`config.mk`:
```
export PLATFORM = asap7
export DESIGN_NAME = dram_controller_banked
export DESIGN_NICKNAME = d
export VERILOG_FILES = /design/src/rtl/dram_pkg.sv /design/src/rtl/dram_refresh_timer.sv /design/src/rtl/dram_controller_banked.sv
export SDC_FILE = /design/constraint.sdc
export NUM_CORES = 1
export LEC_CHECK = 0
export BUFFER_PORTS_ARGS = -buffer_cell BUFx2_ASAP7_75t_R
export CAP_MARGIN = 20
export CORE_ASPECT_RATIO = 2
export CORE_UTILIZATION = 50
export CORNER = WC
export CTS_CLUSTER_DIAMETER = 25
export DETAILED_ROUTE_END_ITERATION = 16
export MAX_ROUTING_LAYER = M5
export PLACE_DENSITY = 0.76
export SLEW_MARGIN = 10
export SYNTH_ARGS = -nofsm -noshare
export SYNTH_HDL_FRONTEND = slang
export SYNTH_HIERARCHICAL = 1
export SYNTH_MINIMUM_KEEP_SIZE = 0
export SYNTH_SLANG_ARGS = --single-unit
export TNS_END_PERCENT = 5
```
`constraint.sdc`:
```
# times in ps, capacitances in fF
create_clock -name CLK -period 568 [get_ports CLK]
set_clock_uncertainty 10 [all_clocks]
set_input_delay 113.6 -clock CLK [delete_from_list [all_inputs] [get_ports CLK]]
set_output_delay 113.6 -clock CLK [all_outputs]
set_load 5 [all_outputs]
```
`src/rtl/dram_pkg.sv`:
```
// dram_pkg: FSM state encoding, width helpers and CPU address field positions for dram_controller_banked
package dram_pkg;
  typedef enum logic [2:0] {IDLE, ROW, COL, ACK, REF_CAS, REF_RAS, PRE} state_e;
  localparam int COL_LSB = 1;
  function automatic int bank_w(input int banks);
    return banks > 1 ? $clog2(banks) : 1;
  endfunction
  function automatic int cnt_w(input int n);
    return n > 1 ? $clog2(n) : 1;
  endfunction
  function automatic int row_lsb(input int ma_w);
    return ma_w + 1;
  endfunction
  function automatic int bank_lsb(input int ma_w);
    return 2 * ma_w + 1;
  endfunction
endpackage

```
`src/rtl/dram_refresh_timer.sv`:
```
// dram_refresh_timer: free-running refresh interval timer; CLK/RST in, ack clears the request, pending out (single-deep, includes the wrapping cycle)
module dram_refresh_timer
  import dram_pkg::*;
#(
  parameter int REFRESH_INTERVAL = 300
) (
  input  logic CLK,
  input  logic RST,
  input  logic ack,
  output logic pending
);
  localparam int CW = cnt_w(REFRESH_INTERVAL);
  logic [CW-1:0] cnt_q;
  logic          pend_q;
  logic          wrap;
  assign wrap    = cnt_q == CW'(REFRESH_INTERVAL - 1);
  assign pending = pend_q | wrap;
  always_ff @(posedge CLK) begin
    if (RST) begin
      cnt_q  <= '0;
      pend_q <= 1'b0;
    end else begin
      cnt_q  <= wrap ? '0 : cnt_q + 1'b1;
      pend_q <= pending & ~ack;
    end
  end
endmodule

```
`src/rtl/dram_controller_banked.sv`:
```
// dram_controller_banked: banked 68000 DRAM controller with CBR refresh; CPU CS/AS/UDS/LDS/RW/ADDR_IN in, registered ADDR_OUT/RAS/CAS0/CAS1/WE to DRAM, DTACK_DRAM/REFRESH_BUSY out
module dram_controller_banked
  import dram_pkg::*;
#(
  parameter int ADDR_W           = 23,
  parameter int MA_W             = 11,
  parameter int BANKS            = 2,
  parameter int REFRESH_INTERVAL = 300,
  parameter int RAS_CYCLES       = 2,
  parameter int PRECHARGE_CYCLES = 2
) (
  input  logic              CLK,
  input  logic              RST,
  input  logic              CS,
  input  logic              AS,
  input  logic              UDS,
  input  logic              LDS,
  input  logic              RW,
  input  logic [ADDR_W:1]   ADDR_IN,
  output logic [MA_W-1:0]   ADDR_OUT,
  output logic [BANKS-1:0]  RAS,
  output logic              CAS0,
  output logic              CAS1,
  output logic              WE,
  output logic              DTACK_DRAM,
  output logic              REFRESH_BUSY
);
  localparam int BANK_W   = bank_w(BANKS);
  localparam int CNT_W    = cnt_w(RAS_CYCLES > PRECHARGE_CYCLES ? RAS_CYCLES : PRECHARGE_CYCLES);
  localparam int ROW_LSB  = row_lsb(MA_W);
  localparam int BANK_LSB = bank_lsb(MA_W);
  state_e            state_q, state_d;
  logic [CNT_W-1:0]  cnt_q, cnt_d;
  logic [BANK_W-1:0] bank_q, bank_d, bank_in;
  logic [MA_W-1:0]   row_q, row_d, col_q, col_d, addr_q, addr_d;
  logic [BANKS-1:0]  ras_q, ras_d;
  logic              rw_q, rw_d, cas0_q, cas0_d, cas1_q, cas1_d;
  logic              we_q, we_d, dtack_q, dtack_d, busy_q, busy_d;
  logic              req, pending, ack;
  if (BANKS > 1) begin : g_bank
    assign bank_in = ADDR_IN[BANK_LSB+BANK_W-1:BANK_LSB];
  end else begin : g_nobank
    assign bank_in = '0;
  end
  assign req = ~CS & ~AS & (~UDS | ~LDS);
  // refresh wins a tie with a CPU request; the request stays on the bus and is served later
  assign ack = state_q == IDLE && pending;
  dram_refresh_timer #(.REFRESH_INTERVAL(REFRESH_INTERVAL)) u_timer (
    .CLK     (CLK),
    .RST     (RST),
    .ack     (ack),
    .pending (pending)
  );
  // outputs are computed for the state being left and registered, so each phase
  // appears on the pins one clock after the FSM reaches it; AS high abandons the access
  always_comb begin
    state_d = state_q;
    bank_d  = bank_q;
    row_d   = row_q;
    col_d   = col_q;
    rw_d    = rw_q;
    addr_d  = addr_q;
    ras_d   = '1;
    cas0_d  = 1'b1;
    cas1_d  = 1'b1;
    we_d    = 1'b1;
    dtack_d = 1'b1;
    busy_d  = 1'b0;
    case (state_q)
      IDLE: begin
        if (pending) begin
          state_d = REF_CAS;
        end else if (req) begin
          state_d = ROW;
          bank_d  = bank_in;
          row_d   = ADDR_IN[ROW_LSB+MA_W-1:ROW_LSB];
          col_d   = ADDR_IN[COL_LSB+MA_W-1:COL_LSB];
          rw_d    = RW;
        end
      end
      ROW: begin
        state_d       = AS ? PRE : COL;
        addr_d        = AS ? addr_q : row_q;
        ras_d[bank_q] = AS;
      end
      COL: begin
        state_d       = AS ? PRE : ACK;
        addr_d        = AS ? addr_q : col_q;
        ras_d[bank_q] = AS;
        we_d          = AS | rw_q;
      end
      ACK: begin
        state_d       = AS ? PRE : ACK;
        ras_d[bank_q] = AS;
        we_d          = AS | rw_q;
        cas1_d        = AS | UDS;
        cas0_d        = AS | LDS;
        dtack_d       = AS;
      end
      REF_CAS: begin
        state_d = REF_RAS;
        cas0_d  = 1'b0;
        cas1_d  = 1'b0;
        busy_d  = 1'b1;
      end
      REF_RAS: begin
        state_d = cnt_q == CNT_W'(RAS_CYCLES - 1) ? PRE : REF_RAS;
        ras_d   = '0;
        cas0_d  = 1'b0;
        cas1_d  = 1'b0;
        busy_d  = 1'b1;
      end
      PRE: state_d = cnt_q == CNT_W'(PRECHARGE_CYCLES - 1) ? IDLE : PRE;
      default: state_d = IDLE;
    endcase
    cnt_d = state_d == state_q ? cnt_q + 1'b1 : '0;
  end
  always_ff @(posedge CLK) begin
    if (RST) begin
      state_q <= IDLE;
      cnt_q   <= '0;
      bank_q  <= '0;
      row_q   <= '0;
      col_q   <= '0;
      rw_q    <= 1'b1;
      addr_q  <= '0;
      ras_q   <= '1;
      cas0_q  <= 1'b1;
      cas1_q  <= 1'b1;
      we_q    <= 1'b1;
      dtack_q <= 1'b1;
      busy_q  <= 1'b0;
    end else begin
      state_q <= state_d;
      cnt_q   <= cnt_d;
      bank_q  <= bank_d;
      row_q   <= row_d;
      col_q   <= col_d;
      rw_q    <= rw_d;
      addr_q  <= addr_d;
      ras_q   <= ras_d;
      cas0_q  <= cas0_d;
      cas1_q  <= cas1_d;
      we_q    <= we_d;
      dtack_q <= dtack_d;
      busy_q  <= busy_d;
    end
  end
  assign ADDR_OUT     = addr_q;
  assign RAS          = ras_q;
  assign CAS0         = cas0_q;
  assign CAS1         = cas1_q;
  assign WE           = we_q;
  assign DTACK_DRAM   = dtack_q;
  assign REFRESH_BUSY = busy_q;
endmodule

```
==> results.txt, run 1 <==
For hold timing, the worst endpoint is u_timer/pend_q. The site row count came out at 45. The summed area of non-filler cells in the final layout came out at 40.7 µm². The total nets after synthesis came out at 316.

The tree built by TritonCTS fans out to 56 sinks. The largest individual stage delay along the critical path comes from the cell DFFHQNx1_ASAP7_75t_R. For this design the static power due to leakage is 474 nW. The worst hold path begins at RST. The maximum operating frequency is 1900 MHz. The total DRC errors in the routed layout is 0.

The final hold violation count came out at 0. The number of detailed-route iterations in the first pass came out at 4. The library cells used most frequently in the layout, excluding fill and tap cells, are DFFHQNx1_ASAP7_75t_R, NAND2x1_ASAP7_75t_R, BUFx2_ASAP7_75t_R, INVx1_ASAP7_75t_R, OA211x2_ASAP7_75t_R.

The total routed wire length on the M2 layer came out at 232 µm. The die area is 115 µm². The clock-pin slew reported for the worst setup and hold paths after clock tree synthesis is 43 ps. The global-route wire length before repair came out at 991 µm. Once placement finished, the instance area stood at 39.9 µm². The signal on the critical path passes through NAND2x1 -> OR5x1 -> OR2x2 -> NAND2x1 -> AO211x2 -> OR4x1 -> BUFx3 -> NAND2x1 -> OA211x2. The register-to-register setup slack is 42 ps. The number of pins with negative max-slew slack in the final report was 0.

Buffers inserted to repair hold after CTS numbered 0. The half-perimeter wire length after placement came out at 449 µm. The via density per instance came out at 6.00.

The maximum clock path buffer count is 2. The largest fanout on the critical path is 14. The first-iteration detailed-routing DRC count is 77. The count of yosys warnings during synthesis is 33. The startpoint identified for the worst register-to-register timing path is u_timer/cnt_q[7].

The final weighted congestion of routability-driven global placement came out at 0.517. Of the synthesized area, sequential elements account for 43.7%. The H-tree depth is 2. The overall die width is 8.12 µm. 0 antenna diodes ended up in the layout. Synthesis inferred 56 register bits.

The period utilization is 92.6%. The routed design uses 43 µm of M4 wire. The flow ran to the end, and the final reports show no timing, DRC or antenna violations. The detailed-routed wire length on M3 is 292 µm. The total global routing overflow came out at 0. The summed negative setup slack over all endpoints is 0 ps. The worst hold path stage count came out at 2. The number of cells on the worst reg-to-reg path is 9. Of the cells placed in the final design, the portion with a size suffix greater than 1 is 36.3%.

In the global route stage, overall resource usage came out at 8.72%. The critical path launch point type is a flip-flop. The wire length after detailed routing came out at 595 µm.

The tightest min-delay check is of the primary input to flip-flop type. At the worst endpoint, the arrival time is 601 ps. The number of global-route vias before repair came out at 2276. The buffers plus inverters on the worst setup path came out at 1. After clock tree synthesis, the repair step resized 0 gates. After clock tree synthesis, the setup repair step added 0 buffers.

The count of input and output buffers came out at 47. The gate family responsible for the most delay along the worst path is simple AND/OR/NAND/NOR gates. The kind of end point of the critical path is a flip-flop. The post-synthesis to final-layout area growth is 8.77%.

The worst-case IR drop observed on VDD is 1500 µV. The minimum period implied by the final worst setup slack is 526 ps. The relative max-transition margin is 38.1%.

The cell area after synthesis came out at 37.4 µm². The number of setup violations in the final report is 0. The cell seen most often among critical-path stages is NAND2x1_ASAP7_75t_R.

The clock latency of the later-clocked register in the worst-skew pair is 86 ps. The core footprint came out at 73.5 µm². The maximum number of pins on one net before global-route repair came out at 28.

The tool flagged a number of max-cap violations equal to 0. The average detailed-routed wire length per instance came out at 1.53 µm. Setup repair after global routing left no endpoint under its margin. The net total in the final layout came out at 329. The areal power density over the cells came out at 4740 nW/µm².

CTS placed an instance of BUFx4_ASAP7_75t_R at the clock tree root. The commonest non-fill, non-tap cell in the layout is DFFHQNx1_ASAP7_75t_R. Pin placement for this block handled 48 I/O pins. The starting utilization of the core area came out at 50.9%. The remaining number of nets flagged by the antenna check after routing came out at 0. Synthesis handed over a netlist of 286 instances. The number of buffers created by CTS came out at 5.

In this run the worst setup path begins at u_timer/cnt_q[7]. STA puts the critical path data required time at 642 ps. The number of unique standard cell types used by synthesis is 31. In this run the critical register-to-register path is captured at col_q[8].

The total number of vias came out at 2339. The stage delay of the slowest cell on the critical path came out at 108 ps. The critical path is of the flip-flop to flip-flop type. The synthesized area per cell came out at 0.131 µm².

The vertical die dimension is 14.2 µm. For the pin with the worst max-slew slack, the measured transition is 198 ps. Fill cells in the final layout number 367. TritonCTS built the clock tree.
## worst max path at each step
| stage | endpoint | slack, ps | depth (start not counted) |
|---|---|---|---|
| floorplan | col_q[4] | 68 | 10 |
| global placement | col_q[3] | 58 | 9 |
| detailed placement | col_q[1] | 48 | 9 |
| CTS | col_q[1] | 43 | 9 |
| global route | row_q[10] | 23 | 9 |
| finish | col_q[8] | 42 | 9 |
## where the power goes
part | switching, W | internal, W
Clock | 0.0000287 | 0.0000166
Sequential | 0.00000497 | 0.000102
Combinational | 0.0000212 | 0.0000190
## routing by layer
metal | part of all wire [%] | track usage (%) | vias to the layer above
M1 | - | - | 951
M2 | 39 | 13.8 | 1243
M3 | 49 | 13.5 | 123
M4 | 7.2 | 2.57 | 22
M5 | 4.4 | 2.76 | 0
M6 | 0 | - | 0
M7 | 0 | - | -
## cell usage after synthesis, drive strengths merged
| cell | instances | area (µm²) |
|---|---|---|
| AOI21 | 1 | 0.117 |
| OA211 | 23 | 2.68 |
| OR3 | 9 | 0.787 |
| XNOR2 | 2 | 0.321 |
| INV | 28 | 1.22 |
| OAI22 | 1 | 0.146 |
| OR2 | 2 | 0.175 |
| DFFHQN | 56 | 16.3 |
| XOR2 | 2 | 0.321 |
| BUF | 50 | 4.33 |
| OR4 | 10 | 1.04 |
| NOR3 | 1 | 0.160 |
| AO211 | 1 | 0.233 |
| AO21 | 5 | 0.437 |
| AOI211 | 1 | 0.175 |
| OAI21 | 3 | 0.350 |
| NOR2 | 2 | 0.175 |
| AND3 | 7 | 0.627 |
| AND2 | 9 | 0.846 |
| AO32 | 11 | 1.28 |
| OA21 | 4 | 0.408 |
| AND4 | 2 | 0.204 |
| NAND3 | 1 | 0.160 |
| OR5 | 2 | 0.233 |
| NAND2 | 53 | 4.64 |
## sequential cells by signal (all words and copies together), names as in the netlist, 2 cells and up
| name | cells |
|---|---|
| ADDR_OUT | 11 |
| RAS | 2 |
| col_q | 11 |
| row_q | 11 |
| state_q | 3 |
| u_timer/cnt_q | 9 |
## area by class of cell
| cell class | instances | area [µm²] | share of cell area, % |
|---|---|---|---|
| sequential | 56 | 16.3 | 40.1 |
| multi-input combinational | 152 | 15.5 | 38.1 |
| timing repair buffer | 56 | 4.18 | 10.3 |
| tap | 90 | 2.62 | 6.45 |
| inverter | 28 | 1.22 | 3.01 |
| clock buffer | 6 | 0.627 | 1.54 |
| clock inverter | 2 | 0.175 | 0.430 |
## cells by family after synthesis
group	after synthesis	share of synthesized area (%)
compound gates	50	15.6
flops	56	43.7
xor+xnor	4	1.72
buf+inv	78	14.9
simple gates	98	24.2
## metrics by stage
stage | hold slack [ps] | setup WS (ps) | power [W] | util, % | std cells
2_1_floorplan | 75.4 | 68.0 | 0.000150 | - | 286
3_3_place_gp | 79.5 | 57.7 | 0.000150 | 54.3 | 382
3_5_place_dp | 80.1 | 48.1 | 0.000151 | 54.3 | 382
4_1_cts | 58.4 | 42.6 | 0.000193 | 55.4 | 390
5_1_grt | 54.0 | 23.0 | 0.000199 | 55.4 | 390
6_report | 59.2 | 41.8 | 0.000193 | 55.4 | 390
Note: power is estimated with default switching activity, not from simulation.
==> run 2: changes to the inputs <==
--- a/config.mk
+++ b/config.mk
@@ -5,6 +5,7 @@
 export SDC_FILE = /design/constraint.sdc
 export NUM_CORES = 1
 export LEC_CHECK = 0
+export ABC_AREA = 1
 export BUFFER_PORTS_ARGS = -buffer_cell BUFx2_ASAP7_75t_R
 export CAP_MARGIN = 20
 export CORE_ASPECT_RATIO = 2
==> run 2 against run 1 <==
  * Critical path depth did not move
  * Sequential share of layout area fell by 5.0 points
  * Sequential power rose by 11%
  * Register-to-register slack improved by 47 ps
  * Cell count rose by 11%
==> results.txt, run 2 <==
Result of the run: finished, final reports clean (unchanged). The total routed wire length on the M2 layer is 191 µm (was 232 µm). The clock latency of the later-clocked register in the worst-skew pair came to 86 ps (about the same). The final hold violation count is 0 (unchanged). The xor and xnor area share after synthesis was 2.33% (was 1.72%). The vertical die dimension came out at 14.9 µm (was 14.2 µm). The cell seen most often among critical-path stages is NAND3x2_ASAP7_75t_R (was NAND2x1_ASAP7_75t_R).

The fraction of the yosys area taken by sequential cells is 39.5% (was 43.7%). The count of buffers added by post-CTS timing repair for setup came out at 0 (unchanged). The sequential fraction of design power came out at 50.5% (was 55.5%). The number of unique standard cell types used by synthesis is 32 (was 31).

Setup repair after global routing missed its margin: false (unchanged). The type of the worst setup path is flip-flop to flip-flop (unchanged). The capture instance of the worst register-to-register path is row_q[2] (was col_q[8]). The total of max-cap violations was 0 (unchanged). The total DRC errors in the routed layout was 0 (unchanged).

The period utilization is 84.4% (was 92.6%). The hold path startpoint is RW (was RST). The commonest non-fill, non-tap cell in the layout is DFFHQNx1_ASAP7_75t_R (unchanged). The wire length after detailed routing is 579 µm (was 595 µm). The overall die width is 8.43 µm (was 8.12 µm). The final design utilization is 57.4% (was 55.4%).

The site row count came to 47 (was 45). The minimum period implied by the final worst setup slack came out at 479 ps (was 526 ps). The count of yosys warnings during synthesis is 33 (unchanged).

The number of cells in the design after placement was 426 (was 382). The end point of the worst hold path was rw_q (was u_timer/pend_q). The remaining number of nets flagged by the antenna check after routing is 0 (unchanged). The post-synthesis compound-gate area fraction is 27.4% (was 15.6%). The H-tree depth came to 2 (unchanged).

The final weighted congestion of routability-driven global placement came out at 0.523 (was 0.517). The maximum clock path buffer count came out at 2 (unchanged). The worst hold path stage count was 3 (was 2). The count of input and output buffers is 47 (unchanged). The top-area cell type share of the netlist area was 39.5% (was 43.7%).

The number of detailed-route iterations in the first pass is 2 (was 4). The stage delay of the slowest cell on the critical path was 108 ps (about the same). The clock-pin slew reported for the worst setup and hold paths after clock tree synthesis came to 45 ps (was 43 ps). The post-cts resize count is 0 (unchanged). The library cell occupying the most area in the post-synthesis netlist is DFFHQNx1_ASAP7_75t_R (unchanged). The largest fanout on the critical path came out at 47 (was 14). The kind of end point of the critical path is a flip-flop (unchanged). The wire length on M4 was 33 µm (was 43 µm).

The detailed-routed wire length on M3 was 322 µm (was 292 µm). Leading cell types in the layout, fill and taps excluded: DFFHQNx1_ASAP7_75t_R, BUFx2_ASAP7_75t_R, INVx1_ASAP7_75t_R, AOI21x1_ASAP7_75t_R, OAI21x1_ASAP7_75t_R (was DFFHQNx1_ASAP7_75t_R, NAND2x1_ASAP7_75t_R, BUFx2_ASAP7_75t_R, INVx1_ASAP7_75t_R, OA211x2_ASAP7_75t_R). The critical path launch point type is a flip-flop (unchanged). The via density per instance came to 5.39 (was 6.00).

The fraction of synthesis flops using an asynchronous set or reset pin is 0% (unchanged). The worst IR drop on VDD is 1500 µV (about the same). The antenna cell count is 0 (unchanged).

The combinational family with the most area after synthesis is compound AO/OA/AOI/OAI gates (was simple AND/OR/NAND/NOR gates). The count of fill cells added during filler insertion came out at 463 (was 367). The arrival time at the worst endpoint came out at 532 ps (was 601 ps). The net total in the final layout is 369 (was 329). The areal power density over the cells is 5080 nW/µm² (was 4740 nW/µm²). The number of global-route vias before repair is 2420 (was 2276). The global-route wire length before repair came out at 997 µm (was 991 µm). The first-iteration detailed-routing DRC count is 14 (was 77). The fraction of power consumed by combinational cells was 29.2% (was 21.0%). The data required time at the worst endpoint is 621 ps (was 642 ps). The fraction of layout instances using a drive strength above 1 came out at 29.1% (was 36.3%). Main area contributors after synthesis: DFFHQNx1_ASAP7_75t_R, AOI21x1_ASAP7_75t_R, OAI21x1_ASAP7_75t_R, NOR2x1_ASAP7_75t_R, NAND2x1_ASAP7_75t_R (was DFFHQNx1_ASAP7_75t_R, NAND2x1_ASAP7_75t_R, OA211x2_ASAP7_75t_R, BUFx2_ASAP7_75t_R, AO32x1_ASAP7_75t_R).

The worst hold-check path type was primary input to flip-flop (unchanged). The clock network fraction of total power came out at 20.3% (was 23.5%). The setup slack after layout came out at 88.6 ps (was 41.8 ps). The register-to-register setup slack was 89 ps (was 42 ps). Critical-path cell list: NOR2x2 -> AND2x4 -> NAND3x2 -> NAND2x1 -> NOR2x1 -> NAND3x2 -> BUFx6f -> OAI21x1 -> AOI21x1 (was NAND2x1 -> OR5x1 -> OR2x2 -> NAND2x1 -> AO211x2 -> OR4x1 -> BUFx3 -> NAND2x1 -> OA211x2). The number of pins with negative max-slew slack in the final report is 0 (unchanged). The summed negative setup slack over all endpoints is 0 ps (unchanged). The beginning of the worst register-to-register path is u_timer/cnt_q[0] (was u_timer/cnt_q[7]). The total global routing overflow was 0 (unchanged). The transition at the pin with the smallest max-transition slack is 184 ps (was 198 ps). The cell at the root of the clock tree is BUFx4_ASAP7_75t_R (unchanged). The total nets after synthesis is 331 (was 316).

The post-synthesis to final-layout area growth came out at 12.2% (was 8.77%). The number of buffers created by CTS is 5 (unchanged). The core footprint was 80.9 µm² (was 73.5 µm²). The starting utilization of the core area came out at 51.2% (was 50.9%). The TritonCTS clock tree is built (unchanged). The total internal power is 0.000155 W (was 0.000137 W). The number of setup violations in the final report is 0 (unchanged). The final cell count without fillers came out at 434 (was 390). The number of top-level pins is 48 (unchanged).

The relative max-transition margin came out at 42.4% (was 38.1%). The number of cells on the worst reg-to-reg path came out at 9 (unchanged). The synthesized area per cell is 0.137 µm² (was 0.131 µm²). The half-perimeter wire length after placement came to 478 µm (was 449 µm). The combined global-route utilization of all metal layers came out at 8.19% (was 8.72%). The average detailed-routed wire length per instance is 1.33 µm (was 1.53 µm).

The register bit count reported by yosys is 56 (unchanged). The cell area after placement came out at 45.6 µm² (was 39.9 µm²). The critical path's slowest cell is DFFHQNx1_ASAP7_75t_R (unchanged). The maximum operating frequency is 2090 MHz (was 1900 MHz).

The simple-gate share of the synthesized area came out at 20.2% (was 24.2%). The number of buffers added to fix hold violations after cts came to 0 (unchanged). The leading register cell type out of synthesis is DFFHQNx1_ASAP7_75t_R (unchanged). The leading cell type by number of instances after synthesis is DFFHQNx1_ASAP7_75t_R (unchanged).

Leading post-synthesis cells by instance count: DFFHQNx1_ASAP7_75t_R, INVx1_ASAP7_75t_R, AOI21x1_ASAP7_75t_R, OAI21x1_ASAP7_75t_R, NOR2x1_ASAP7_75t_R (was DFFHQNx1_ASAP7_75t_R, NAND2x1_ASAP7_75t_R, BUFx2_ASAP7_75t_R, INVx1_ASAP7_75t_R, OA211x2_ASAP7_75t_R). The reported net switching power is 0.0000801 W (was 0.0000548 W). The minimum setup slack after placement came to 100 ps (was 48.1 ps). The summed area of non-filler cells in the final layout is 46.4 µm² (was 40.7 µm²). The number of sinks driven by the clock tree is 56 (unchanged). The gate count after technology mapping came out at 301 (was 286). The maximum number of pins on one net before global-route repair came out at 48 (was 28). The total number of vias is 2341 (was 2339). The reported leakage power is 525 nW (was 474 nW). The die area is 125 µm² (was 115 µm²). The net switching share of the total power came out at 34.0% (was 28.4%). The arithmetic-cell share of the synthesized area counting full adders, half adders and majority gates came to 0% (unchanged). The cell area after synthesis is 41.4 µm² (was 37.4 µm²).
run 2: power by group through the flow:
stage               clock network [W]  registers (W)  logic [W]
finish                      0.0000479       0.000119  0.0000687
floorplan                           0       0.000120  0.0000665
CTS                         0.0000493       0.000119  0.0000696
detailed placement                  0       0.000123  0.0000695
global placement                    0       0.000123  0.0000688
global route                0.0000518       0.000120  0.0000725
run 2: logic make-up after synthesis:
group	count (synthesis)
AO/OA/AOI/OAI	99
AND/OR/NAND/NOR	76
buffers and inverters	64
flip-flops	56
XOR/XNOR	6
run 2: layer usage:
| layer | GRT usage (%) | part of all wire (%) |
|---|---|---|
| M4 | 2.05 | 5.7 |
| M2 | 11.3 | 33 |
| M6 | - | 0 |
| M7 | - | 0 |
| M5 | 3.25 | 5.5 |
| M3 | 13.7 | 56 |
run 2: area by class of cell:
type / count / area, µm² / area share, %
clock buffers: 7 / 0.787 / 1.70
clock inverters: 1 / 0.0729 / 0.157
inverters: 45 / 2.06 / 4.43
multi-input cells: 181 / 20.6 / 44.5
flip-flops and latches: 56 / 16.3 / 35.2
well taps: 94 / 2.74 / 5.90
repair buffers: 50 / 3.79 / 8.17
run 2: worst max-delay path, delay by kind of cell (launching register included):
family          cells  cell delay (ps)
simple gates        6              195
flops               1              108
buf+inv             1               74
compound gates      2               58
run 2: per-stage QoR:
step                total power [W]  hold slack [ps]
global route               0.000244             38.2
finish                     0.000236             44.0
floorplan                  0.000186             64.2
CTS                        0.000238             41.1
global placement           0.000192             66.9
detailed placement         0.000193             67.8
run 2: how the worst max path moves through the flow:
stage               slack (ps)        to        startpoint  depth (start not counted)
floorplan                  144  row_q[4]  u_timer/cnt_q[5]                         10
global placement           106  col_q[2]  u_timer/cnt_q[0]                          9
detailed placement         100  row_q[2]  u_timer/cnt_q[0]                          9
CTS                         93  row_q[2]  u_timer/cnt_q[0]                          9
global route                70  row_q[2]  u_timer/cnt_q[0]                          9
finish                      89  row_q[2]  u_timer/cnt_q[0]                          9
==> run 3: changes to the inputs <==
--- a/config.mk
+++ b/config.mk
@@ -14,7 +14,7 @@
 export CTS_CLUSTER_DIAMETER = 25
 export DETAILED_ROUTE_END_ITERATION = 16
 export MAX_ROUTING_LAYER = M5
-export PLACE_DENSITY = 0.76
+export PLACE_DENSITY = 0.79
 export SLEW_MARGIN = 10
 export SYNTH_ARGS = -nofsm -noshare
 export SYNTH_HDL_FRONTEND = slang
==> constraint.sdc (replaced) <==
# times in ps, capacitances in fF
create_clock -name CLK -period 422 [get_ports CLK]
set_clock_uncertainty 10 [all_clocks]
set_input_delay 84.4 -clock CLK [delete_from_list [all_inputs] [get_ports CLK]]
set_output_delay 84.4 -clock CLK [all_outputs]
set_load 5 [all_outputs]
==> run 3 against run 2 <==
  * Clock power is 35% higher
  * Via count grew 4.4%
  * Design area up 3.4%
  * Combinational power up 44%
==> results.txt, run 3 (synthesis results as in run 2) <==
The number of cells in the design after placement came to 441 (was 426). The number of pins with negative max-slew slack in the final report came out at 0 (unchanged). The largest fanout on the critical path came to 23 (was 47). The overall die width came out at 8.43 µm (unchanged).

The die area is 125 µm² (unchanged). The global-route wire length before repair is 1.08 mm (was 997 µm). The final cell count without fillers is 451 (was 434). The total global routing overflow is 0 (unchanged).

The total DRC errors in the routed layout came out at 0 (unchanged). The fraction of power consumed by combinational cells was 30.7% (was 29.2%). The stage delay of the slowest cell on the critical path is 101 ps (was 108 ps). The clock latency of the later-clocked register in the worst-skew pair was 86 ps (about the same). The core footprint came out at 80.9 µm² (unchanged).

The number of top-level pins is 48 (unchanged). The reported leakage power was 560 nW (was 525 nW). The minimum period implied by the final worst setup slack came to 409 ps (was 479 ps).

The final weighted congestion of routability-driven global placement came to 0.553 (was 0.523). The register-to-register setup slack is 13 ps (was 89 ps). The fraction of layout instances using a drive strength above 1 is 32.8% (was 29.1%). The total internal power is 0.000212 W (was 0.000155 W). The minimum setup slack after placement came out at 11.1 ps (was 100 ps). The arrival time at the worst endpoint is 463 ps (was 532 ps). The post-route total power came out at 0.000322 W (was 0.000236 W).

The areal power density over the cells is 6710 nW/µm² (was 5080 nW/µm²). The reported net switching power is 0.000109 W (was 0.0000801 W). The site row count is 47 (unchanged).

The setup slack after layout is 12.5 ps (was 88.6 ps). The type of the worst setup path is flip-flop to flip-flop (unchanged). The detailed-routed wire length on M3 is 350 µm (was 322 µm).

The critical path launch point type is a flip-flop (unchanged). The antenna cell count is 0 (unchanged). The wire length after detailed routing is 621 µm (was 579 µm). The first-iteration detailed-routing DRC count came out at 39 (was 14). Result of the run: finished, final reports clean (unchanged). The worst hold-check path type is primary input to flip-flop (unchanged). The H-tree depth came out at 2 (unchanged). The transition at the pin with the smallest max-transition slack came out at 148 ps (was 184 ps). The total number of vias is 2445 (was 2341).

The summed negative setup slack over all endpoints came to 0 ps (unchanged). The critical path's slowest cell is DFFHQNx1_ASAP7_75t_R (unchanged). The data required time at the worst endpoint is 475 ps (was 621 ps). The combined global-route utilization of all metal layers is 8.73% (was 8.19%). The maximum operating frequency came out at 2440 MHz (was 2090 MHz). The wire length on M4 is 31 µm (was 33 µm).

The vertical die dimension came out at 14.9 µm (unchanged). The final hold violation count came out at 0 (unchanged). The starting utilization of the core area is 51.2% (unchanged).

The gate family responsible for the most delay along the worst path was simple AND/OR/NAND/NOR gates (unchanged). The period utilization is 97.0% (was 84.4%). The number of detailed-route iterations in the first pass is 2 (unchanged). The total of max-cap violations came to 0 (unchanged). The number of global-route vias before repair is 2510 (was 2420). The clock-pin slew reported for the worst setup and hold paths after clock tree synthesis is 46 ps (was 45 ps). The commonest non-fill, non-tap cell in the layout is BUFx2_ASAP7_75t_R (was DFFHQNx1_ASAP7_75t_R). The final design utilization came out at 59.4% (was 57.4%). The clock network fraction of total power came out at 20.1% (was 20.3%). The buffers plus inverters on the worst setup path was 1 (unchanged).

The number of buffers created by CTS was 5 (unchanged). The sequential fraction of design power is 49.2% (was 50.5%). The net total in the final layout came out at 386 (was 369). The post-synthesis to final-layout area growth is 16.1% (was 12.2%). The TritonCTS clock tree was built (unchanged). The net switching share of the total power was 34.0% (about the same). Leading cell types in the layout, fill and taps excluded: BUFx2_ASAP7_75t_R, DFFHQNx1_ASAP7_75t_R, AOI21x1_ASAP7_75t_R, OAI21x1_ASAP7_75t_R, INVx1_ASAP7_75t_R (was DFFHQNx1_ASAP7_75t_R, BUFx2_ASAP7_75t_R, INVx1_ASAP7_75t_R, AOI21x1_ASAP7_75t_R, OAI21x1_ASAP7_75t_R). The maximum number of pins on one net before global-route repair is 24 (was 48).

The number of setup violations in the final report was 0 (unchanged). The maximum clock path buffer count was 2 (unchanged). The cell seen most often among critical-path stages is NAND3x2_ASAP7_75t_R (unchanged). Critical-path cell list: NOR2x2 -> AND2x4 -> NAND3x2 -> NAND2x1 -> NOR2x1 -> NAND3x2 -> BUFx10 -> OAI21x1 -> AOI21x1 (was NOR2x2 -> AND2x4 -> NAND3x2 -> NAND2x1 -> NOR2x1 -> NAND3x2 -> BUFx6f -> OAI21x1 -> AOI21x1). The half-perimeter wire length after placement is 518 µm (was 478 µm). The total routed wire length on the M2 layer came to 203 µm (was 191 µm).

The via density per instance was 5.42 (was 5.39). The remaining number of nets flagged by the antenna check after routing is 0 (unchanged). The number of sinks driven by the clock tree is 56 (unchanged). The kind of end point of the critical path is a flip-flop (unchanged).

The worst IR drop on VDD was 1860 µV (was 1500 µV). The count of input and output buffers is 47 (unchanged). The average detailed-routed wire length per instance is 1.38 µm (was 1.33 µm).

The cell at the root of the clock tree is BUFx4_ASAP7_75t_R (unchanged). The relative max-transition margin came to 53.7% (was 42.4%). Setup repair after global routing missed its margin: true (was false).
run 3: power groups by stage:
stage / Combinational (W) / Sequential [W] / Clock (W)
4_1_cts: 0.0000988 / 0.000159 / 0.0000658
6_report: 0.0000988 / 0.000158 / 0.0000648
3_5_place_dp: 0.0000987 / 0.000164 / 0
5_1_grt: 0.000104 / 0.000159 / 0.0000699
3_3_place_gp: 0.0000976 / 0.000164 / 0
2_1_floorplan: 0.0000894 / 0.000161 / 0
run 3: final timing paths:
check	from	end	cells after the start
hold / removal	ADDR_IN[18]	row_q[6]	3
setup reg to reg	u_timer/cnt_q[1]	row_q[10]	9
hold reg to reg	rw_q	rw_q	1
setup / recovery	u_timer/cnt_q[1]	row_q[10]	9
run 3: per-stage QoR:
step           hold WS [ps]  instance area (µm²)
6_report               13.3                 48.0
4_1_cts                12.6                 47.7
2_1_floorplan          64.2                 41.4
3_5_place_dp           67.4                 46.9
5_1_grt                9.44                 48.0
3_3_place_gp           65.9                 46.9
run 3: area by class of cell:
cell class | count | area, µm²
well taps | 94 | 2.74
repair buffers | 67 | 5.37
clock inverters | 1 | 0.0729
inverters | 45 | 2.07
multi-input cells | 181 | 20.6
fillers | 431 | 32.8
flip-flops and latches | 56 | 16.3
clock buffers | 7 | 0.787
run 3: worst reg2reg max path: stages, from the launching register on:
cell                  delay [ps]
DFFHQNx1_ASAP7_75t_R         101
NOR2x2_ASAP7_75t_R            26
AND2x4_ASAP7_75t_R            34
NAND3x2_ASAP7_75t_R           14
NAND2x1_ASAP7_75t_R           26
NOR2x1_ASAP7_75t_R            37
NAND3x2_ASAP7_75t_R           35
BUFx10_ASAP7_75t_R            52
OAI21x1_ASAP7_75t_R           29
AOI21x1_ASAP7_75t_R           22
run 3: what timing repair did:
| action | in CTS | in global routing |
|---|---|---|
| resized for setup | 0 | 2 |
| setup buffers | 0 | 2 |
| hold endpoints to repair | 0 | 0 |
| hold buffers | 0 | 0 |
| endpoints found under the setup margin | 0 | 24 |
run 3: per-layer routing:
layer	vias to the layer above	track usage (%)	part of all wire, %
M7	-	-	0
M6	0	-	0
M5	0	3.19	5.6
M4	33	1.78	5.0
M3	65	15.0	56
M2	1282	12.2	33
M1	1065	-	-
